===== config.mk =====
export PLATFORM = ihp-sg13g2
export DESIGN_NAME = instr_encoder
export DESIGN_NICKNAME = d
export VERILOG_FILES = /design/src/rtl/instr_encoder.sv
export SDC_FILE = /design/constraint.sdc
export NUM_CORES = 1
export LEC_CHECK = 0
export BUFFER_PORTS_ARGS = -buffer_cell sg13g2_buf_1
export CAP_MARGIN = 20
export CORE_MARGIN = 20
export CORE_UTILIZATION = 48
export DETAILED_ROUTE_END_ITERATION = 10
export PLACE_DENSITY = 0.81
export SKIP_CTS_REPAIR_TIMING = 1
export SYNTH_ARGS = -nofsm -noshare
export SYNTH_HDL_FRONTEND = slang
export SYNTH_SLANG_ARGS = --single-unit

===== constraint.sdc =====
create_clock -name i_clk -period 2.55 [get_ports i_clk]
set_input_delay 0.255 -clock i_clk [delete_from_list [all_inputs] [get_ports i_clk]]
set_output_delay 0.255 -clock i_clk [all_outputs]
set_load 0.02 [all_outputs]

===== src/rtl/instr_encoder.sv =====
// instr_encoder: packs decoded RV32I fields into instruction words and
// streams them to instruction memory at consecutive word addresses.
// Field-set input uses valid/ready. The write port is a one-deep output
// register that holds its word while memory stalls.
module instr_encoder #(
  parameter int                ADDR_W    = 32,
  parameter logic [ADDR_W-1:0] BASE_ADDR = '0,
  parameter int                DEPTH     = 256,
  localparam int               CW        = $clog2(DEPTH + 1)
) (
  input  logic              i_clk,
  input  logic              i_rst_n,
  input  logic              i_start,
  input  logic              i_in_valid,
  output logic              o_in_ready,
  input  logic [2:0]        i_fmt,
  input  logic [6:0]        i_opcode,
  input  logic [4:0]        i_rd,
  input  logic [4:0]        i_rs1,
  input  logic [4:0]        i_rs2,
  input  logic [2:0]        i_funct3,
  input  logic [6:0]        i_funct7,
  input  logic [31:0]       i_imm,
  output logic              o_imem_we,
  output logic [ADDR_W-1:0] o_imem_addr,
  output logic [31:0]       o_imem_wdata,
  input  logic              i_imem_rdy,
  output logic [CW-1:0]     o_count,
  output logic              o_full,
  output logic              o_err
);

  localparam logic [2:0] FMT_R = 3'd0;
  localparam logic [2:0] FMT_I = 3'd1;
  localparam logic [2:0] FMT_S = 3'd2;
  localparam logic [2:0] FMT_B = 3'd3;
  localparam logic [2:0] FMT_U = 3'd4;
  localparam logic [2:0] FMT_J = 3'd5;

  logic              r_we;
  logic [ADDR_W-1:0] r_addr;
  logic [31:0]       r_wdata;
  logic [CW-1:0]     r_count;
  logic              r_err;

  logic              w_full;
  logic              w_ready;
  logic              w_accept;
  logic              w_drop;
  logic [CW-1:0]     w_count_eff;
  logic [ADDR_W-1:0] w_addr;
  logic [31:0]       w_word;

  assign w_full   = (r_count == CW'(DEPTH));
  // A word may enter when the output register is empty or draining this cycle.
  assign w_ready  = !w_full && (!r_we || i_imem_rdy);
  assign w_accept = i_in_valid && w_ready;
  // Illegal formats and misaligned branch/jump targets are consumed but not written.
  assign w_drop   = (i_fmt[2:1] == 2'b11) ||
                    (((i_fmt == FMT_B) || (i_fmt == FMT_J)) && i_imm[0]);
  // A start in the same cycle as an accept makes that word the first of a new run.
  assign w_count_eff = i_start ? '0 : r_count;
  assign w_addr      = BASE_ADDR + ADDR_W'({w_count_eff, 2'b00});

  // Pack the selected format; unused fields never reach the word.
  always_comb begin
    w_word = '0;
    case (i_fmt)
      FMT_R: w_word = {i_funct7, i_rs2, i_rs1, i_funct3, i_rd, i_opcode};
      FMT_I: w_word = {i_imm[11:0], i_rs1, i_funct3, i_rd, i_opcode};
      FMT_S: w_word = {i_imm[11:5], i_rs2, i_rs1, i_funct3, i_imm[4:0], i_opcode};
      FMT_B: w_word = {i_imm[12], i_imm[10:5], i_rs2, i_rs1, i_funct3,
                       i_imm[4:1], i_imm[11], i_opcode};
      FMT_U: w_word = {i_imm[31:12], i_rd, i_opcode};
      FMT_J: w_word = {i_imm[20], i_imm[10:1], i_imm[11], i_imm[19:12],
                       i_rd, i_opcode};
      default: w_word = '0;
    endcase
  end

  // Output register: load on a legal accept, hold while stalled, clear once written.
  always_ff @(posedge i_clk or negedge i_rst_n) begin
    if (!i_rst_n) begin
      r_we    <= 1'b0;
      r_addr  <= '0;
      r_wdata <= '0;
    end else if (w_accept && !w_drop) begin
      r_we    <= 1'b1;
      r_addr  <= w_addr;
      r_wdata <= w_word;
    end else if (i_imem_rdy) begin
      r_we    <= 1'b0;
    end
  end

  // Word count and sticky drop flag; a drop in the start cycle still sets err.
  always_ff @(posedge i_clk or negedge i_rst_n) begin
    if (!i_rst_n) begin
      r_count <= '0;
      r_err   <= 1'b0;
    end else begin
      if (i_start) begin
        r_count <= '0;
        r_err   <= 1'b0;
      end
      if (w_accept && !w_drop) r_count <= w_count_eff + CW'(1);
      if (w_accept && w_drop)  r_err   <= 1'b1;
    end
  end

  assign o_in_ready   = w_ready;
  assign o_imem_we    = r_we;
  assign o_imem_addr  = r_addr;
  assign o_imem_wdata = r_wdata;
  assign o_count      = r_count;
  assign o_full       = w_full;
  assign o_err        = r_err;

endmodule

==> metrics.md, run 1 <==
| Metric | Value |
|---|---|
| Hold Path Class | `input pin to flop` |
| Metal3 WL | `4.92 mm` |
| Pins over their fanout limit | `0` |
| RSZ-0062 raised after global routing | `false` |
| Post-route ant nets | `0` |
| Worst-Margin Slew | `around 450 ps` |
| CTS tree | `done` |
| Worst path buffer plus inverter count | `3` |
| Slew Limit Fails | `0` |
| Post-Place Cells | `~410` |
| Vias | `2307` |
| Via-to-Cell Ratio | `roughly 5.4` |
| Starting Density | `0.499` |
| Die W | `approximately 150 um` |
| CTS Buf Count | `9` |
| GRT overflow | `0` |
| Largest net degree at the start of global routing | `9` |
| Cell count after synthesis | `between 200 and 300` |
| Area Growth Syn to Fin | `17.2%` |
| Vias in the first global route | `2508` |
| Initial antenna violation count | `0` |
| Cell Area, Synth | `5350 um^2` |
| Final Hold Viols | `0` |
| DR top layer | `Metal4` |
| DRT Pass-1 Iters | `4` |
| Port Buffers | `around 130` |
| Clk Latency, worst-skew pair | `roughly 230 ps` |
| Skew final | `around 6.4 ps` |
| Final WL | `approximately 12 mm` |
| LEAKAGE | `approximately 310 nW` |
| Clock slew at reported path FFs | `~50 ps` |
| WL/cell | `approximately 29 um` |
| Tot GR Track Use | `0.0787` |
| Startpoint class of the critical path | `input pin` |
| CP Max Fanout | `8` |
| Util after Layout | `0.584` |
| # H-tree levels | `3` |
| Die area | `about 21000 um^2` |
| Dpl hpwl | `roughly 10 mm` |
| Metal4 WL | `between 200 and 250 um` |
| Nets | `roughly 500` |
| Die Span Y | `about 150 um` |
| Worst-path cell chain | `buf_1 -> a21o_1 -> a221oi_1 -> nand3_1 -> buf_2 -> buf_1 -> mux2_1` |
| VDD IR-drop max | `between 2000 and 3000 uV` |
| Synth warn | `1` |
| Share of cells above drive strength 1 | `0.0235` |
| Gp weighted congestion | `about 0.57` |
| Min Tclk post-route | `about 1700 ps` |
| Setup WS post-layout | `slightly above 800 ps` |
| Fin crit share | `0.681` |
| Drc violations | `0` |
| DP Worst Slack | `roughly 550 ps` |
| Tapcell count | `0` |
| Setup TNS | `0 ps` |
| Clock root buffer | `buf_4` |
| Syn avg cell area | `about 19 um^2` |
| Num rows | `27` |
| Sequential element share of the synthesized area | `0.476` |
| Final Non-Filler Cells | `approximately 430` |
| Iter 0 DRT Violations | `about 160` |
| R2R Setup Slk | `860 ps` |
| # IOs | `roughly 150` |
| Total chip power | `roughly 0.0020 W` |
| Arrival time worst endpoint | `roughly 1900 ps` |
| Data required time at the worst endpoint | `roughly 2700 ps` |
| CP top delay family | `buffers and inverters` |
| Synthesis-stage register bit count | `between 50 and 60` |
| CP max-delay cell | `a221oi_1` |
| Core area | `10700 um^2` |
| Outcome | `finished, final reports clean` |
| FMAX | `0.576 GHz` |
| Cell Pwr Density | `around 320 nW/um^2` |
| # diodes | `0` |
| Unique cell type count in the Yosys netlist | `26` |
| Crit. End Element | `flop` |
| Top cell by count, worst path | `buf_1` |
| Clock tree sinks | `52` |
| Max-slew headroom | `0.821` |
| Crit path kind | `input pin to flop` |
| DRT Metal2 WL | `slightly above 7 mm` |
| CP max stage delay | `380 ps` |
| # setup viols final | `0` |
| First-pass GRT wire length | `18.5 mm` |
| Max-cap violations | `0` |
| CTS max path bufs | `2` |
[state kept, by name (all words and copies together), names as in the netlist]
register,flops
o_imem_addr,9
o_err,1
o_imem_wdata,32
o_imem_we,1
o_count,9
[metal layers]
metal,track usage,vias to the layer above
Metal5,0,-
Metal4,0.00173,0
Metal3,0.109,36
Metal2,0.218,1022
Metal1,-,1249
[where the power goes]
part / internal, W / switching [W] / total [W]
sequential: 0.00126 / 0.0000396 / 0.00130
combinational: 0.000167 / 0.000214 / 0.000381
clock: 0.000135 / 0.000174 / 0.000309
[cell families after synthesis]
kind of cell | synth area share
flip-flops | 0.476
AO/OA/AOI/OAI | 0.0820
buffers and inverters | 0.0973
XOR/XNOR | 0.00542
AND/OR/NAND/NOR | 0.135
other | 0.00136
multiplexers | 0.203
[through the flow]
step	hold WS, ps	cell area (um^2)
floorplan	352	5510
global placement	306	6120
detailed placement	310	6120
CTS	198	6270
global route	187	6270
finish	210	6270
[cell usage after synthesis]
master,instances,share of area
a21o_1,19,0.045
a21oi_1,6,0.010
a221oi_1,1,0.0027
a22oi_1,1,0.0020
and2_1,4,0.0068
and3_1,1,0.0024
and4_1,1,0.0027
buf_1,33,0.045
buf_16,5,0.042
buf_2,1,0.0017
buf_8,1,0.0044
dfrbpq_1,52,0.48
inv_1,4,0.0041
mux2_1,60,0.20
nand2_1,14,0.019
nand2b_1,8,0.014
nand3_1,4,0.0068
nand3b_1,5,0.012
nand4_1,5,0.010
nor2_1,10,0.014
nor2b_1,26,0.044
nor3_1,1,0.0017
nor4_1,1,0.0020
o21ai_1,13,0.022
tielo,1,0.0014
xnor2_1,2,0.0054
[final cells by class]
type | count | area (um^2)
sequential | 52 | 2550
fill | 594 | 4460
clock buffer | 9 | 131
clock inverter | 4 | 21.8
multi-input combinational | 182 | 2280
inverter | 4 | 21.8
tie | 23 | 167
timing repair buffer | 152 | 1100
[cells in the final DEF, fill, tap and decap left out, types with 2 or more instances in the layout]
master,synthesis,layout
buf_1,33,151
mux2_1,60,60
dfrbpq_1,52,52
nor2b_1,26,26
tielo,1,23
a21o_1,19,19
nand2_1,14,14
o21ai_1,13,13
nor2_1,10,10
buf_4,0,9
inv_1,4,8
nand2b_1,8,8
a21oi_1,6,6
nand4_1,5,5
nand3b_1,5,5
and2_1,4,4
nand3_1,4,4
xnor2_1,2,2
[worst paths after layout]
kind                                         startpoint                           end  cells after the start
max                                            i_fmt[2]   o_imem_wdata[2]$_DFFE_PN0P_                      7
min                                         i_opcode[3]   o_imem_wdata[3]$_DFFE_PN0P_                      2
max reg2reg                        o_count[4]$_DFF_PN0_   o_imem_wdata[2]$_DFFE_PN0P_                      6
min reg2reg                o_imem_wdata[29]$_DFFE_PN0P_  o_imem_wdata[29]$_DFFE_PN0P_                      1
max in group asynchronous                       i_rst_n  o_imem_wdata[25]$_DFFE_PN0P_                      4
min in group asynchronous                       i_rst_n    o_imem_addr[3]$_DFFE_PN0P_                      1
(Power assumes the default switching activity.)
==> inputs of run 2 (changes only) <==
==> constraint.sdc (replaced) <==
create_clock -name i_clk -period 1.78 [get_ports i_clk]
set_input_delay 0.178 -clock i_clk [delete_from_list [all_inputs] [get_ports i_clk]]
set_output_delay 0.178 -clock i_clk [all_outputs]
set_load 0.02 [all_outputs]
==> metrics.md, run 2 (synthesis gave the netlist of run 1 again) <==
| Metric | Value |
|---|---|
| Cell Pwr Density | `450 nW/um^2 (+42%)` |
| VDD IR-drop max | `3980 uV (+41%)` |
| Commonest non-fill, non-tap cell in the layout | `buf_1` |
| WL/cell | `28.5 um (-0.48%)` |
| Pint | `0.00223 W (+43%)` |
| Worst-Margin Slew | `322 ps (-127 ps)` |
| # diodes | `0 (unchanged)` |
| Clock tree sinks | `52 (unchanged)` |
| Skew final | `5.86 ps (-0.590 ps)` |
| Worst-path cell chain | `nor4_1 -> nand4_1 -> nand3_1 -> buf_2 -> buf_1 -> mux2_1` |
| Fin crit share | `0.764` |
| CTS Buf Count | `9 (unchanged)` |
| CTS max path bufs | `2 (unchanged)` |
| # fillers | `593 (-0.17%)` |
| Setup TNS | `0 ps (unchanged)` |
| Share of cells above drive strength 1 | `0.0231 (-0.000326)` |
| Vias in the first global route | `2590 (+3.3%)` |
| Iter 0 DRT Violations | `144 (-11%)` |
| Vias | `2423 (+5.0%)` |
| Util after Layout | `0.589 (+0.00406)` |
| CP max-delay cell | `dfrbpq_1` |
| Startpoint class of the critical path | `flop` |
| Metal3 WL | `4.92 mm (-0.10%)` |
| Max-slew headroom | `0.872 (+0.0507)` |
| Final WL | `12.3 mm (+0.92%)` |
| # setup viols final | `0 (unchanged)` |
| Drc violations | `0 (unchanged)` |
| Post-route ant nets | `0 (unchanged)` |
| Gp weighted congestion | `0.572 (-0.49%)` |
| DRT Pass-1 Iters | `4 (unchanged)` |
| Core area | `10700 um^2 (unchanged)` |
| FMAX | `0.735 GHz` |
| Clock Power Share | `0.154 (-0.002)` |
| Die area | `21200 um^2 (unchanged)` |
| # H-tree levels | `3 (unchanged)` |
| Max FFs per register | `32 (unchanged)` |
| Die W | `146 um (unchanged)` |
| Tot GR Track Use | `0.0792 (+0.000469)` |
| DRT Metal2 WL | `6.92 mm (-1.7%)` |
| Final Hold Viols | `0 (unchanged)` |
| Commonest non-fill, non-tap cells in the layout | `157 x buf_1, 60 x mux2_1, 52 x dfrbpq_1` |
| GRT overflow | `0 (unchanged)` |
| Slew Limit Fails | `0 (unchanged)` |
| Clock root buffer | `buf_4` |
| Largest net degree at the start of global routing | `9 (unchanged)` |
| Register Area | `2550 um^2 (unchanged)` |
| LEAKAGE | `304 nW (-1.2%)` |
| Tapcell count | `0 (unchanged)` |
| Total chip power | `0.00284 W (+43%)` |
| RSZ-0062 raised after global routing | `false` |
| P_sw | `0.000607 W (+42%)` |
| CP max stage delay | `220 ps (-160 ps)` |
| Via-to-Cell Ratio | `5.61 (+3.6%)` |
| Min Tclk post-route | `approximately 1400 ps` |
| Area Growth Syn to Fin | `18.0%` |
| Outcome | `finished, final reports clean` |
| CTS tree | `done` |
| Clk Latency, worst-skew pair | `230 ps (about the same)` |
| First-pass GRT wire length | `18.7 mm (+1.3%)` |
| Port Buffers | `125 (unchanged)` |
| Clock slew at reported path FFs | `50 ps (about the same)` |
| Net Sw Frac | `0.214 (-0.00141)` |
| Starting Density | `0.499 (unchanged)` |
| Dpl hpwl | `10.6 mm (+0.81%)` |
| Area of the multi-input gates | `2280 um^2 (unchanged)` |
| # IOs | `149 (unchanged)` |
| Hold Path Class | `input pin to flop` |
| Pins over their fanout limit | `0 (unchanged)` |
| Flop pwr share | `0.653 (about the same)` |
| Data required time at the worst endpoint | `1890 ps (-770 ps)` |
| Metal4 WL | `471 um (+100%)` |
| Logic pwr share | `0.193 (about the same)` |
| Max-cap violations | `0 (unchanged)` |
| Arrival time worst endpoint | `1470 ps (-380 ps)` |
| CP Max Fanout | `8 (unchanged)` |
| Num rows | `27 (unchanged)` |
| Crit. End Element | `flop` |
| Die Span Y | `146 um (unchanged)` |
| Initial antenna violation count | `0 (unchanged)` |
| Crit path kind | `flop to flop` |
| Nets | `502 (+1.2%)` |
-- run 2: path summary, 6_finish.rpt --
| check | start | to | slack, ps | cells after the start |
|---|---|---|---|---|
| worst max-delay path | o_count[4]$_DFF_PN0_ | o_imem_wdata[5]$_DFFE_PN0P_ | 420 | 6 |
| worst min-delay path | i_opcode[3] | o_imem_wdata[3]$_DFFE_PN0P_ | 130 | 2 |
| worst max register to register | o_count[4]$_DFF_PN0_ | o_imem_wdata[5]$_DFFE_PN0P_ | 420 | 6 |
| worst min register to register | o_imem_wdata[21]$_DFFE_PN0P_ | o_imem_wdata[21]$_DFFE_PN0P_ | 320 | 1 |
| max in group asynchronous | i_rst_n | o_imem_wdata[7]$_DFFE_PN0P_ | 970 | 3 |
| min in group asynchronous | i_rst_n | o_imem_addr[6]$_DFFE_PN0P_ | 250 | 1 |
-- run 2: cell type report --
type | count | area share
Timing Repair Buffer | 158 | 0.182
Clock inverter | 4 | 0.00345
Clock buffer | 9 | 0.0207
Inverter | 4 | 0.00345
Tie cell | 23 | 0.0264
Sequential cell | 52 | 0.403
Multi-Input combinational cell | 182 | 0.361
-- run 2: worst max-delay path: cells and delay by family, from the launching register on --
kind          cells  cell delay (ps)
simple gates      3              450
buf+inv           2              360
flops             1              220
mux               1              200
-- run 2: power groups by stage --
stage	sequential, W	combinational, W	clock [W]
global route	0.00187	0.000595	0.000499
global placement	0.00188	0.000541	0
floorplan	0.00197	0.000287	0
finish	0.00186	0.000548	0.000437
detailed placement	0.00188	0.000553	0
CTS	0.00186	0.000554	0.000453
-- run 2: layer usage --
metal / up-vias / share of wire / track usage
Metal5: - / 0 / 0
Metal4: 0 / 0.038 / 0.00671
Metal3: 60 / 0.40 / 0.110
Metal2: 1103 / 0.56 / 0.215
Metal1: 1260 / - / -
-- run 2: per-stage QoR --
step / setup WS (ps) / hold slack (ps) / cell area (um^2) / cells
floorplan: 588 / 275 / 5510 / 301
detailed placement: 365 / 308 / 6160 / 419
CTS: 405 / 119 / 6310 / 432
finish: 420 / 132 / 6310 / 432
global route: 277 / 101 / 6310 / 432
global placement: 391 / 308 / 6160 / 419
==> inputs of run 3 (changes only) <==
--- a/config.mk
+++ b/config.mk
@@ -8,9 +8,9 @@
 export BUFFER_PORTS_ARGS = -buffer_cell sg13g2_buf_1
 export CAP_MARGIN = 20
 export CORE_MARGIN = 20
-export CORE_UTILIZATION = 48
+export CORE_UTILIZATION = 44
 export DETAILED_ROUTE_END_ITERATION = 10
-export PLACE_DENSITY = 0.81
+export PLACE_DENSITY = 0.78
 export SKIP_CTS_REPAIR_TIMING = 1
 export SYNTH_ARGS = -nofsm -noshare
 export SYNTH_HDL_FRONTEND = slang
==> constraint.sdc (replaced) <==
create_clock -name i_clk -period 1.2 [get_ports i_clk]
set_input_delay 0.12 -clock i_clk [delete_from_list [all_inputs] [get_ports i_clk]]
set_output_delay 0.12 -clock i_clk [all_outputs]
set_load 0.02 [all_outputs]
==> metrics.md, run 3 (synthesis gave the netlist of run 1 again) <==
| Metric | Value |
|---|---|
| Outcome | `finished, final reports clean` |
| Worst-Margin Slew | `231 ps (-90.8 ps)` |
| P_sw | `0.000913 W (+50%)` |
| Util after Layout | `0.566 (-0.0224)` |
| Net Sw Frac | `0.214 (+0.000253)` |
| Min Tclk post-route | `1200 ps (-165 ps)` |
| WL/cell | `27.7 um (-2.9%)` |
| Final WL | `12.4 mm (+0.74%)` |
| # IOs | `149 (unchanged)` |
| Top cell by count, worst path | `buf_1` |
| Gp weighted congestion | `0.553 (-3.3%)` |
| # setup viols final | `0 (unchanged)` |
| Reg-to-reg endpoint | `o_imem_wdata[29]$_DFFE_PN0P_` |
| Port Buffers | `125 (unchanged)` |
| Commonest non-fill, non-tap cell in the layout | `buf_1` |
| Share of cells above drive strength 1 | `0.0647 (+0.0416)` |
| Clock root buffer | `buf_4` |
| Vias in the first global route | `2585 (-0.19%)` |
| Post-route ant nets | `0 (unchanged)` |
| R2R Setup Slk | `4 ps (-420 ps)` |
| Largest net degree at the start of global routing | `9 (unchanged)` |
| CP top delay family | `simple AND/OR/NAND/NOR gates` |
| VDD IR-drop max | `7730 uV (+94%)` |
| Skew final | `3.07 ps (-2.79 ps)` |
| LEAKAGE | `353 nW (+16%)` |
| GRT overflow | `0 (unchanged)` |
| Metal4 WL | `201 um (-57%)` |
| Iter 0 DRT Violations | `119 (-17%)` |
| Crit. End Element | `flop` |
| Clock tree sinks | `52 (unchanged)` |
| Hold path start | `i_opcode[4]` |
| Reg2reg start | `o_count[4]$_DFF_PN0_` |
| CP max-delay cell | `dfrbpq_2` |
| Num rows | `28 (+3.7%)` |
| # diodes | `0 (unchanged)` |
| CTS max path bufs | `2 (unchanged)` |
| Clock slew at reported path FFs | `50 ps (about the same)` |
| Max FFs per register | `32 (unchanged)` |
| # fillers | `636 (+7.3%)` |
| DP Worst Slack | `-40.0 ps (-405 ps)` |
| Slew Limit Fails | `0 (unchanged)` |
| DRT Metal2 WL | `6.65 mm (-3.9%)` |
| Core area | `11600 um^2 (+8.4%)` |
| Fin crit share | `0.996 (+0.232)` |
| Die area | `22600 um^2 (+6.6%)` |
| Cell Pwr Density | `647 nW/um^2 (+44%)` |
| First-pass GRT wire length | `18.1 mm (-3.2%)` |
| Die Span Y | `150 um (+3.2%)` |
| Area Growth Syn to Fin | `23.1%` |
| Final Hold Viols | `0 (unchanged)` |
| Clk Latency, worst-skew pair | `230 ps (about the same)` |
| Startpoint class of the critical path | `flop` |
| CP max stage delay | `200 ps (-20 ps)` |
| Pint | `0.00335 W (+50%)` |
| Tapcell count | `0 (unchanged)` |
| Drc violations | `0 (unchanged)` |
| Setup WS post-layout | `4.44 ps (-415 ps)` |
| Total chip power | `0.00426 W (+50%)` |
| Dpl hpwl | `10.6 mm (+0.69%)` |
| Hold slack | `72.7 ps (-59.1 ps)` |
| Flop pwr share | `0.645 (-0.008)` |
| FMAX | `0.836 GHz (+14%)` |
| Metal3 WL | `5.55 mm (+13%)` |
| Hold path endpoint | `o_imem_wdata[4]$_DFFE_PN0P_` |
| CP Max Fanout | `7 (-1)` |
| DRT Pass-1 Iters | `4 (unchanged)` |
| Area of the multi-input gates | `2290 um^2 (+0.56%)` |
| # H-tree levels | `3 (unchanged)` |
| Clock Power Share | `0.152 (-0.002)` |
| RSZ-0062 raised after global routing | `true` |
| CTS tree | `done` |
| Arrival time worst endpoint | `1310 ps (-160 ps)` |
| Data required time at the worst endpoint | `1320 ps (-570 ps)` |
| Hold depth | `2 (unchanged)` |
| Worst path buffer plus inverter count | `2 (unchanged)` |
| Via-to-Cell Ratio | `5.29 (-5.8%)` |
| Commonest non-fill, non-tap cells in the layout | `158 x buf_1, 60 x mux2_1, 50 x dfrbpq_1` |
| Max-slew headroom | `0.908 (+0.0362)` |
| Vias | `2368 (-2.3%)` |
| Register Area | `2550 um^2 (+0.14%)` |
| Hold Path Class | `input pin to flop` |
| CTS Buf Count | `9 (unchanged)` |
| Tot GR Track Use | `0.0739 (-0.00531)` |
| Starting Density | `0.460 (-0.0388)` |
| Worst R2R Path Depth | `6 (unchanged)` |
| Worst-path cell chain | `nor4_2 -> nand4_1 -> buf_1 -> nand3_1 -> buf_1 -> mux2_1` |
| Initial antenna violation count | `0 (unchanged)` |
| Die W | `150 um (+3.2%)` |
| Nets | `518 (+3.2%)` |
| Crit path kind | `flop to flop` |
| Max-cap violations | `0 (unchanged)` |
| Logic pwr share | `0.203 (+0.010)` |
| Setup TNS | `0 ps (unchanged)` |
| Pins over their fanout limit | `0 (unchanged)` |
==> run 3: layout make-up <==
class,count,area share
tie cells,23,0.0253
multi-input cells,182,0.348
clock inverters,4,0.00331
inverters,4,0.00331
repair buffers,174,0.213
clock buffers,9,0.0198
flip-flops and latches,52,0.387
==> run 3: worst max path at each step <==
| stage | startpoint | end | slack [ps] | cells past startpoint |
|---|---|---|---|---|
| global route | o_count[4]$_DFF_PN0_ | o_imem_addr[2]$_DFFE_PN0P_ | -90 | 7 |
| CTS | o_count[4]$_DFF_PN0_ | o_in_ready | -70 | 5 |
| global placement | i_imm[0] | o_imem_wdata[11]$_DFFE_PN0P_ | 6 | 7 |
| detailed placement | i_fmt[2] | o_imem_wdata[30]$_DFFE_PN0P_ | -40 | 7 |
| finish | o_count[4]$_DFF_PN0_ | o_imem_wdata[29]$_DFFE_PN0P_ | 4 | 6 |
| floorplan | o_count[4]$_DFF_PN0_ | o_imem_addr[10]$_DFFE_PN0P_ | 8 | 6 |
==> run 3: power by group through the flow <==
stage / Combinational [W] / Clock [W] / Sequential (W)
after detailed placement: 0.000862 / 0 / 0.00279
final: 0.000864 / 0.000648 / 0.00275
after global placement: 0.000850 / 0 / 0.00278
after CTS: 0.000867 / 0.000668 / 0.00276
after floorplan: 0.000426 / 0 / 0.00292
after global routing: 0.000937 / 0.000727 / 0.00277
==> run 3: per-stage QoR <==
| stage | cell area, um^2 | cells |
|---|---|---|
| detailed placement | 6380 | 433 |
| global placement | 6380 | 433 |
| global route | 6590 | 448 |
| floorplan | 5510 | 301 |
| CTS | 6540 | 446 |
| finish | 6590 | 448 |
==> run 3: layer usage <==
layer / global-route usage / share of wire / vias to the layer above
Metal1: - / - / 1293
Metal2: 0.191 / 0.54 / 1028
Metal4: 0 / 0.016 / 0
Metal3: 0.113 / 0.45 / 47
Metal5: 0 / 0 / -
